===== src/rtl/fe_simple_rx_burst.sv =====
// RX burst packer: timestamps a continuous ADC stream, packs fixed-size bursts into
// 64-bit ring-RAM words and emits one {ts, samples-1, words-1} descriptor per burst.
module fe_simple_rx_burst #(
    parameter int TIMESTAMP_BITS  = 48,
    parameter int RAM_ADDR_WIDTH  = 18,
    parameter int DATA_BITS       = 3,
    parameter int DATA_WIDTH      = 8 << DATA_BITS,
    parameter int SAMPLES_WIDTH   = 17,
    parameter int WORD_ADDR_WIDTH = RAM_ADDR_WIDTH - DATA_BITS,
    parameter int DESCR_WIDTH     = TIMESTAMP_BITS + SAMPLES_WIDTH + WORD_ADDR_WIDTH
) (
    input  logic                       clk,
    input  logic                       rst,
    input  logic [DATA_WIDTH-1:0]      adc_data,
    input  logic                       adc_valid,
    input  logic                       adc_sync,
    input  logic                       cfg_enable,
    input  logic                       cfg_format,
    input  logic                       cfg_swap,
    input  logic [SAMPLES_WIDTH-1:0]   cfg_burst_samples,
    input  logic [WORD_ADDR_WIDTH-1:0] ram_rd_ptr,
    output logic [WORD_ADDR_WIDTH-1:0] m_fifo_awaddr,
    output logic [DATA_WIDTH-1:0]      m_fifo_wdata,
    output logic                       m_fifo_wvalid,
    input  logic                       m_fifo_wready,
    output logic                       m_descr_valid,
    input  logic                       m_descr_ready,
    output logic [DESCR_WIDTH-1:0]     m_descr_data,
    output logic [TIMESTAMP_BITS-1:0]  rx_timer,
    output logic [31:0]                overflows,
    output logic                       sig_overflow
);

    typedef enum logic [1:0] {S_IDLE, S_BURST, S_DROP, S_DESCR} state_t;

    state_t                     state_q, state_d;
    logic [TIMESTAMP_BITS-1:0]  timer_q, timer_d;
    logic [TIMESTAMP_BITS-1:0]  ts_q, ts_d;
    logic [WORD_ADDR_WIDTH-1:0] wr_ptr_q, wr_ptr_d;
    logic [WORD_ADDR_WIDTH-1:0] base_q, base_d;
    logic [SAMPLES_WIDTH-1:0]   scnt_q, scnt_d;
    logic [SAMPLES_WIDTH-1:0]   nm1_q, nm1_d;
    logic [WORD_ADDR_WIDTH-1:0] wm1_q, wm1_d;
    logic                       fmt_q, fmt_d;
    logic                       swap_q, swap_d;
    logic [31:0]                lo_q, lo_d;
    logic                       wvalid_q, wvalid_d;
    logic [DATA_WIDTH-1:0]      wdata_q, wdata_d;
    logic                       wlast_q, wlast_d;
    logic                       pend_q, pend_d;
    logic                       pend_ack_q, pend_ack_d;
    logic [DESCR_WIDTH-1:0]     pend_data_q, pend_data_d;
    logic                       descr_valid_q, descr_valid_d;
    logic [DESCR_WIDTH-1:0]     descr_data_q, descr_data_d;
    logic [31:0]                ovf_cnt_q, ovf_cnt_d;
    logic                       ovf_pulse_q, ovf_pulse_d;

    logic                       hs;
    logic                       start_req;
    logic                       start_drop;
    logic [WORD_ADDR_WIDTH-1:0] free_words;
    logic [SAMPLES_WIDTH:0]     need_words;
    logic [WORD_ADDR_WIDTH-1:0] wm1_start;
    logic                       fmt_e, swap_e, is_last, word_done, take;
    logic [SAMPLES_WIDTH-1:0]   nm1_e, idx_e;
    logic [WORD_ADDR_WIDTH-1:0] wm1_e;
    logic [TIMESTAMP_BITS-1:0]  ts_e;
    logic [DATA_WIDTH-1:0]      word_val;

    assign hs        = wvalid_q && m_fifo_wready;
    assign start_req = adc_valid && adc_sync && cfg_enable &&
                       (state_q == S_IDLE || state_q == S_DESCR);
    // An unaccepted word still occupies a slot even though wr_ptr has not moved yet.
    assign free_words = ram_rd_ptr - wr_ptr_q - WORD_ADDR_WIDTH'(1) - WORD_ADDR_WIDTH'(wvalid_q);
    assign need_words = cfg_format ? ({1'b0, cfg_burst_samples} + (SAMPLES_WIDTH+1)'(1))
                                   : ({1'b0, cfg_burst_samples >> 1} + (SAMPLES_WIDTH+1)'(1));
    assign wm1_start  = WORD_ADDR_WIDTH'(cfg_format ? cfg_burst_samples : (cfg_burst_samples >> 1));
    assign start_drop = (32'(free_words) < 32'(need_words)) || descr_valid_q;

    // Effective burst parameters: live config on the starting sample, latched afterwards.
    assign fmt_e   = start_req ? cfg_format        : fmt_q;
    assign swap_e  = start_req ? cfg_swap          : swap_q;
    assign nm1_e   = start_req ? cfg_burst_samples : nm1_q;
    assign wm1_e   = start_req ? wm1_start         : wm1_q;
    assign ts_e    = start_req ? timer_q           : ts_q;
    assign idx_e   = start_req ? '0                : scnt_q;
    assign is_last = (idx_e == nm1_e);

    always_comb begin
        word_done = 1'b0;
        word_val  = '0;
        if (fmt_e) begin
            word_done = 1'b1;
            word_val  = swap_e ? {adc_data[31:0], adc_data[63:32]} : adc_data;
        end else if (idx_e[0]) begin
            word_done = 1'b1;
            word_val  = {adc_data[31:0], lo_q};
        end else begin
            word_done = is_last;
            word_val  = {32'd0, adc_data[31:0]};
        end
    end

    always_comb begin
        state_d       = state_q;
        timer_d       = timer_q;
        ts_d          = ts_q;
        wr_ptr_d      = wr_ptr_q + WORD_ADDR_WIDTH'(hs);
        base_d        = base_q;
        scnt_d        = scnt_q;
        nm1_d         = nm1_q;
        wm1_d         = wm1_q;
        fmt_d         = fmt_q;
        swap_d        = swap_q;
        lo_d          = lo_q;
        wvalid_d      = wvalid_q && !m_fifo_wready;
        wdata_d       = wdata_q;
        wlast_d       = wlast_q;
        pend_d        = pend_q;
        pend_ack_d    = pend_ack_q;
        pend_data_d   = pend_data_q;
        descr_valid_d = descr_valid_q && !m_descr_ready;
        descr_data_d  = descr_data_q;
        ovf_cnt_d     = ovf_cnt_q;
        ovf_pulse_d   = 1'b0;
        take          = 1'b0;

        if (!adc_sync) begin
            timer_d = '0;
        end else if (adc_valid) begin
            timer_d = timer_q + TIMESTAMP_BITS'(1);
        end

        // A finished burst's descriptor waits for its last word and for the output slot.
        if (pend_q && (pend_ack_q || (hs && wlast_q)) && (!descr_valid_q || m_descr_ready)) begin
            descr_valid_d = 1'b1;
            descr_data_d  = pend_data_q;
            pend_d        = 1'b0;
            pend_ack_d    = 1'b0;
        end else if (pend_q && hs && wlast_q) begin
            pend_ack_d = 1'b1;
        end

        case (state_q)
            S_IDLE, S_DESCR: begin
                if (state_q == S_DESCR && !pend_q && !descr_valid_q) begin
                    state_d = S_IDLE;
                end
                if (start_req) begin
                    fmt_d  = cfg_format;
                    swap_d = cfg_swap;
                    nm1_d  = cfg_burst_samples;
                    wm1_d  = wm1_start;
                    ts_d   = timer_q;
                    base_d = wr_ptr_q + WORD_ADDR_WIDTH'(wvalid_q);
                    if (start_drop) begin
                        ovf_pulse_d = 1'b1;
                        ovf_cnt_d   = ovf_cnt_q + 32'd1;
                        scnt_d      = SAMPLES_WIDTH'(1);
                        state_d     = (cfg_burst_samples == '0) ? S_IDLE : S_DROP;
                    end else begin
                        take = 1'b1;
                    end
                end
            end
            S_BURST: begin
                if (!adc_sync) begin
                    ovf_pulse_d = 1'b1;
                    ovf_cnt_d   = ovf_cnt_q + 32'd1;
                    state_d     = S_IDLE;
                    // A pending last word of the previous burst is not ours to discard.
                    if (!(wvalid_q && wlast_q)) begin
                        wvalid_d = 1'b0;
                        wr_ptr_d = base_q;
                    end
                end else if (adc_valid) begin
                    take = 1'b1;
                end
            end
            S_DROP: begin
                if (!adc_sync) begin
                    state_d = S_IDLE;
                end else if (adc_valid) begin
                    if (scnt_q == nm1_q) begin
                        state_d = S_IDLE;
                    end else begin
                        scnt_d = scnt_q + SAMPLES_WIDTH'(1);
                    end
                end
            end
            default: state_d = S_IDLE;
        endcase

        if (take) begin
            if (!fmt_e && !idx_e[0]) begin
                lo_d = adc_data[31:0];
            end
            if (word_done && wvalid_q && !m_fifo_wready) begin
                ovf_pulse_d = 1'b1;
                ovf_cnt_d   = ovf_cnt_q + 32'd1;
                if (!wlast_q) begin
                    wvalid_d = 1'b0;
                    wr_ptr_d = base_q;
                end
                scnt_d  = idx_e + SAMPLES_WIDTH'(1);
                state_d = is_last ? S_IDLE : S_DROP;
            end else begin
                if (word_done) begin
                    wvalid_d = 1'b1;
                    wdata_d  = word_val;
                    wlast_d  = is_last;
                end
                if (is_last) begin
                    state_d     = S_DESCR;
                    pend_d      = 1'b1;
                    pend_ack_d  = 1'b0;
                    pend_data_d = {ts_e, nm1_e, wm1_e};
                end else begin
                    state_d = S_BURST;
                    scnt_d  = idx_e + SAMPLES_WIDTH'(1);
                end
            end
        end
    end

    always_ff @(posedge clk or negedge rst) begin
        if (!rst) begin
            state_q       <= S_IDLE;
            timer_q       <= '0;
            ts_q          <= '0;
            wr_ptr_q      <= '0;
            base_q        <= '0;
            scnt_q        <= '0;
            nm1_q         <= '0;
            wm1_q         <= '0;
            fmt_q         <= 1'b0;
            swap_q        <= 1'b0;
            lo_q          <= '0;
            wvalid_q      <= 1'b0;
            wdata_q       <= '0;
            wlast_q       <= 1'b0;
            pend_q        <= 1'b0;
            pend_ack_q    <= 1'b0;
            pend_data_q   <= '0;
            descr_valid_q <= 1'b0;
            descr_data_q  <= '0;
            ovf_cnt_q     <= '0;
            ovf_pulse_q   <= 1'b0;
        end else begin
            state_q       <= state_d;
            timer_q       <= timer_d;
            ts_q          <= ts_d;
            wr_ptr_q      <= wr_ptr_d;
            base_q        <= base_d;
            scnt_q        <= scnt_d;
            nm1_q         <= nm1_d;
            wm1_q         <= wm1_d;
            fmt_q         <= fmt_d;
            swap_q        <= swap_d;
            lo_q          <= lo_d;
            wvalid_q      <= wvalid_d;
            wdata_q       <= wdata_d;
            wlast_q       <= wlast_d;
            pend_q        <= pend_d;
            pend_ack_q    <= pend_ack_d;
            pend_data_q   <= pend_data_d;
            descr_valid_q <= descr_valid_d;
            descr_data_q  <= descr_data_d;
            ovf_cnt_q     <= ovf_cnt_d;
            ovf_pulse_q   <= ovf_pulse_d;
        end
    end

    assign m_fifo_awaddr = wr_ptr_q;
    assign m_fifo_wdata  = wdata_q;
    assign m_fifo_wvalid = wvalid_q;
    assign m_descr_valid = descr_valid_q;
    assign m_descr_data  = descr_data_q;
    assign rx_timer      = timer_q;
    assign overflows     = ovf_cnt_q;
    assign sig_overflow  = ovf_pulse_q;

endmodule


===== config.mk =====
export PLATFORM = ihp-sg13g2
export DESIGN_NAME = fe_simple_rx_burst
export DESIGN_NICKNAME = d
export VERILOG_FILES = /design/src/rtl/fe_simple_rx_burst.sv
export SDC_FILE = /design/constraint.sdc
export NUM_CORES = 1
export LEC_CHECK = 0
export BUFFER_PORTS_ARGS = -buffer_cell sg13g2_buf_2
export CELL_PAD_IN_SITES_DETAIL_PLACEMENT = 1
export CELL_PAD_IN_SITES_GLOBAL_PLACEMENT = 1
export CORE_MARGIN = 17
export CORE_UTILIZATION = 48
export CTS_CLUSTER_DIAMETER = 150
export DETAILED_ROUTE_END_ITERATION = 10
export PLACE_DENSITY = 0.79
export SYNTH_ARGS = -nofsm -noshare
export SYNTH_HDL_FRONTEND = slang
export SYNTH_SLANG_ARGS = --single-unit

===== constraint.sdc =====
create_clock -name clk -period 3.6 [get_ports clk]
set_input_delay 0.54 -clock clk [delete_from_list [all_inputs] [get_ports clk]]
set_output_delay 0.54 -clock clk [all_outputs]
set_load 0.005 [all_outputs]

-- Yosys cells after proc, flatten, opt, wreduce, memory -nomap -nowiden
Index checks and enable logic that the tools add are counted.
- reduce and logical (&&, ||, !) cells: 35
- magnitude comparators: 1
- bitwise logic cells: 1
- add/subtract/negate cells: 11
- muxes and demuxes: 77
- equal/unequal tests: 9
- operator list (kind ; count):
    $mux 64 ; 3
    $mux 17 ; 10
    $mux 32 ; 5
    $mux 48 ; 3
    $mux 15 ; 8
    $pmux 32 s2 ; 1
    $add 48x1->48 const B ; 1
    $add 17x1->17 const B ; 2
    $eq 17x17->1 ; 2
    $pmux 17 s2 ; 1
    $add 32x1->32 const B ; 1
    $add 15x1->15 ; 2
    $mux 1 ; 30
    $mux 2 ; 12
    $add 17x1->18 const B ; 1
    $lt 15x18->1 ; 1
    $mux 18 ; 1
    $add 16x1->17 const B ; 1
    $logic_and 1x1->1 ; 17
    $logic_not 17->1 ; 1
    $sub 15x1->15 ; 1
    $sub 15x1->15 const B ; 1
    $sub 15x15->15 ; 1
    $reduce_and 3->1 ; 3
    other kinds (13) ; 25
- bits of input ports: 105
- register bits after elaboration: 473

-- Depth between registers and ports, before layout
- depth in word-level cells: 11
- mapped depth: 24

-- Worst setup path before layout
No wires, ideal clock.
- path type: input-to-reg
- start: in cfg_burst_samples[1]
- end: reg pend_data_q[25]
- required time: 3.478 ns
- data arrival time: 2.953 ns
- setup slack: 0.526 ns
- stages on the path: 23
- path through: buf_4 -> and4_1 -> buf_8 -> and4_1 -> buf_4 -> and2_1 -> buf_8 -> and4_1 -> buf_8 -> xnor2_1 -> mux2_1 -> or3_1 -> nand4_1 -> a21o_1 -> a221oi_1 -> o21ai_1 -> buf_4 -> and2_1 -> nor2_2 -> buf_4 -> buf_8 -> buf_8 -> mux2_1
- cells in the longest elaborated chain, start to end: 8
- RTL lines (item ; line ; text):
    start, declared ; 20 ; input logic [SAMPLES_WIDTH-1:0] cfg_burst_samples,
    $add 17x1->18 (tied with other cells) ; 75 ; assign need_words = cfg_format ? ({1'b0, cfg_burst_samples} + (SAMPLES_WIDTH+1)'(1))
    $mux 18 / $eq 17x17->1 (equally long branches) ; 75, 87 ;
    $lt 15x18->1 / $mux 1 (equally long branches) ; 78, 95 ;
    $logic_or 1x1->1 / $mux 1 (equally long branches) ; 78, 92 ;
    $mux 1 / $logic_and 1x1->1 (equally long branches) ; 156, 198 ;
    $mux 1 / $logic_and 1x1->1 (equally long branches) ; 149, 198 ;
    $pmux 1 s2 / $not 1->1 (equally long branches) ; -- ;
    $reduce_and 3->1 (no line) * ; -- ;
    end signal, assigned ; 266 ; pend_data_q <= pend_data_d;
    end, declared ; 52 ; logic [DESCR_WIDTH-1:0] pend_data_q, pend_data_d;
Mark *: on every way between the ends. The rest lies on a longest branch, timed or not.
A chain may end at the register's enable or synchronous reset.

-- Worst setup path after layout
- start: reg wr_ptr_q[3] (netlist: m_fifo_awaddr[3])
- end: reg pend_data_q[56]
- cells in the longest elaborated chain, start to end: 9
- RTL lines (item ; line ; text):
    start, declared ; 39 ; logic [WORD_ADDR_WIDTH-1:0] wr_ptr_q, wr_ptr_d;
    start signal, assigned ; 253 ; wr_ptr_q <= wr_ptr_d;
    $sub 15x15->15 ; 74 ; assign free_words = ram_rd_ptr - wr_ptr_q - WORD_ADDR_WIDTH'(1) - WORD_ADDR_WIDTH'(wvalid_q);
    $sub 15x1->15 (2 in a row) ; 74 ;
    $lt 15x18->1 ; 78 ; assign start_drop = (32'(free_words) < 32'(need_words)) || descr_valid_q;
    $logic_or 1x1->1 ; 78 ;
    $mux 1 ; 156 ; if (start_drop) begin
    $mux 1 ; 149 ; if (start_req) begin
    $pmux 1 s2 ; 144 ; case (state_q)
    $reduce_and 3->1 (no line) ; -- ;
Every way passes these cells.

==> summary.txt <==
Setup crit end kind: flop
Worst setup SP type: flop
Peak supply drop: 7770 uV
status: finished, violations left
PnR worst setup slack: 0.275 ns
Synth top area share: 0.526
worst path required time: 3.81 ns
R2R setup slack: 0.27 ns
die height: 337 microns
final hold slack: 0.277 ns
Max Clock Freq: 0.301 GHz
total leakage power: 2.61 uW
initial antenna violation count: 0
worst r2r src: m_fifo_awaddr[3]
total track usage: 0.108
hold path startpoint: overflows[31]
top_reg_cell synth: dfrbpq_1
Final Net Count: 2824
synthesized cell area: 44000 sq um
cts bufs inserted: 77
global-route wire length before repair: 145000 microns
pre-CTS setup slack: -0.164 ns
IO Port Bufs: 346
library cells used by synthesis: 37
layout cell share with drive strength beyond 1: 0.172
Vias: 18.1k
per-cell routed wire length: 35.2 microns
XOR/XNOR Fraction of Synth Area: 0.0620
mean post-synth cell area: 19.3 sq um
final setup vio count: 0
clk root buf: buf_16
#FFs+latches synth: 473
Worst Hold Class: flop to flop
DRC errors left: 0
Relative slew margins: 0.804
pwr/cell area: 302 nW/um^2
clock buffer depth: 3
clk slew on worst S/H paths: 0.02 ns
vias in the first global route: 19.4k
most common cell in the synthesized netlist: dfrbpq_1
crit path max fanout: 7
standard-cell rows: 79
Worst Tran Pin Value: 0.493 ns
post-route antenna net violation count: 0
CP startpoint: m_fifo_awaddr[3]
Post-synth top cells: 473 x dfrbpq_1, 351 x mux2_1, 202 x nand2_1
H-tree depth: 4
synth top area cells: dfrbpq_1 53%, mux2_1 14%, xnor2_1 3.8%
critical path class: flop to flop
Reg2Reg Depth: 19
crit path to: pend_data_q[56]
Clock Sinks: 473
Via density: 6.63
Core ar.: 90300 sq um
largest net degree at the start of global routing: 17
Post-Route Skew: 0.0168 ns
cell count after synthesis: 2279
Syn. warnings: 1
starting DRC count in detailed routing: 1011
largest family of logic cells by synthesized area: multiplexers
gr ovfl total: 0
# IOs: 347
fin. max-slew vios: 0
die width: 337 microns
Fin. Hold Viols: 0
sequential area share after synthesis: 0.526
Reg-to-Reg End: pend_data_q[56]
CTS tree: built
Final min period: 3.33 ns
GPL Wtd Cong: 0.529
max-fanout violation count: 1
tap cells: 0
failing checks: fanout limit
Simple-Gate Fraction of Synth Area: 0.122
Synth area leader: dfrbpq_1
Hold Buf Count CTS: 0
WP data arrival: 3.53 ns
Max-cap violations: 0
n_diodes: 0
post_cts resized: 0
total wire length: 95700 microns
die area: 113000 sq um
net count after synthesis: 2384
worst skew pair latency: 0.33 ns
drt first pass iters: 5
Compound-Gate Fraction of Synth Area: 0.0749
Initial Util: 0.488
RSZ-0062 raised after global routing: false
fin crit share: 0.924
multiplexer share of the synthesized area: 0.145
Detailed Place HPWL: 74300 microns
Area growth syn-to-layout: 14.1%
-- routing by layer --
layer / GRT usage / wire length [microns] / vias to the layer above
Metal1: - / - / 8986
Metal2: 0.278 / 53500 / 8744
Metal3: 0.163 / 39900 / 333
Metal4: 0.00256 / 2340 / 0
Metal5: 0 / 0 / -
-- state kept, by name, indices dropped and copies added (netlist names), 2 cells and up --
| signal | cells |
|---|---|
| base_q | 15 |
| lo_q | 32 |
| m_descr_data | 80 |
| m_fifo_awaddr | 15 |
| m_fifo_wdata | 64 |
| nm1_q | 17 |
| overflows | 32 |
| pend_data_q | 80 |
| rx_timer | 48 |
| scnt_q | 17 |
| state_q | 2 |
| ts_q | 48 |
| wm1_q | 15 |
-- per-stage QoR --
step	total power (uW)	cell area [sq um]	TNS, ns	util	instances
floorplan	9480	44000	0	-	2279
global placement	10200	46500	-0.408	0.515	2635
detailed placement	10300	46500	-8.78	0.515	2635
CTS	15200	50200	0	0.556	2718
global route	15700	50200	0	0.556	2723
finish	15200	50200	0	0.556	2723
-- logic make-up (layout without fill, tap and decap cells) --
family                    Yosys count  after routing
muxes                             351            351
AOI/OAI and AO/OA                 329            329
xor gates and xnor gates          188            188
and+or+nand+nor                   612            612
buffers and inverters             326            770
DFF                               473            473
-- final cells by class --
| type | count | area [sq um] |
|---|---|---|
| clock buffer | 82 | 3700 |
| inverter | 90 | 490 |
| timing repair buffer | 597 | 5090 |
| sequential | 473 | 23200 |
| multi-input combinational | 1480 | 17800 |
| clock inverter | 1 | 10.9 |
| fill | 5541 | 40100 |
-- layout by cell type (no fill, tap or decap), types with 69 or more instances in the layout --
cell / count
dfrbpq_1: 473
buf_2: 362
mux2_1: 351
buf_1: 229
nand2_1: 202
o21ai_1: 144
xnor2_1: 115
inv_1: 90
buf_16: 81
and2_1: 78
a22oi_1: 75
xor2_1: 73
a21oi_1: 69
-- how the worst min path moves through the flow --
stage	cells past startpoint	endpoint
2_1_floorplan	2	base_q[10]
3_3_place_gp	1	overflows[31]
3_5_place_dp	1	overflows[31]
4_1_cts	1	overflows[31]
5_1_grt	1	overflows[31]
6_report	1	overflows[31]
-- critical path: stages, from the launching register on --
cell	delay, ns
dfrbpq_1	0.28
xor2_1	0.25
mux2_1	0.22
a22oi_1	0.16
o21ai_1	0.10
buf_2	0.11
buf_1	0.08
and4_1	0.10
nor4_2	0.17
a21o_1	0.11
nand4_1	0.11
a21o_1	0.13
a221oi_1	0.32
o21ai_1	0.15
buf_2	0.12
and2_1	0.11
nor2_2	0.09
buf_2	0.18
buf_1	0.20
mux2_1	0.22
-- repair_timing --
action                     4_1_cts  5_1_grt
hold endpoints to repair         0        0
setup endpoints to repair        0      134
setup buffers                    0        5
-- power by group --
part	switching (uW)	internal, uW
Clock	1620	3290
Combinational	1050	890
Sequential	315	8020
Total	2990	12200
Power figures use the tool's default switching activity.
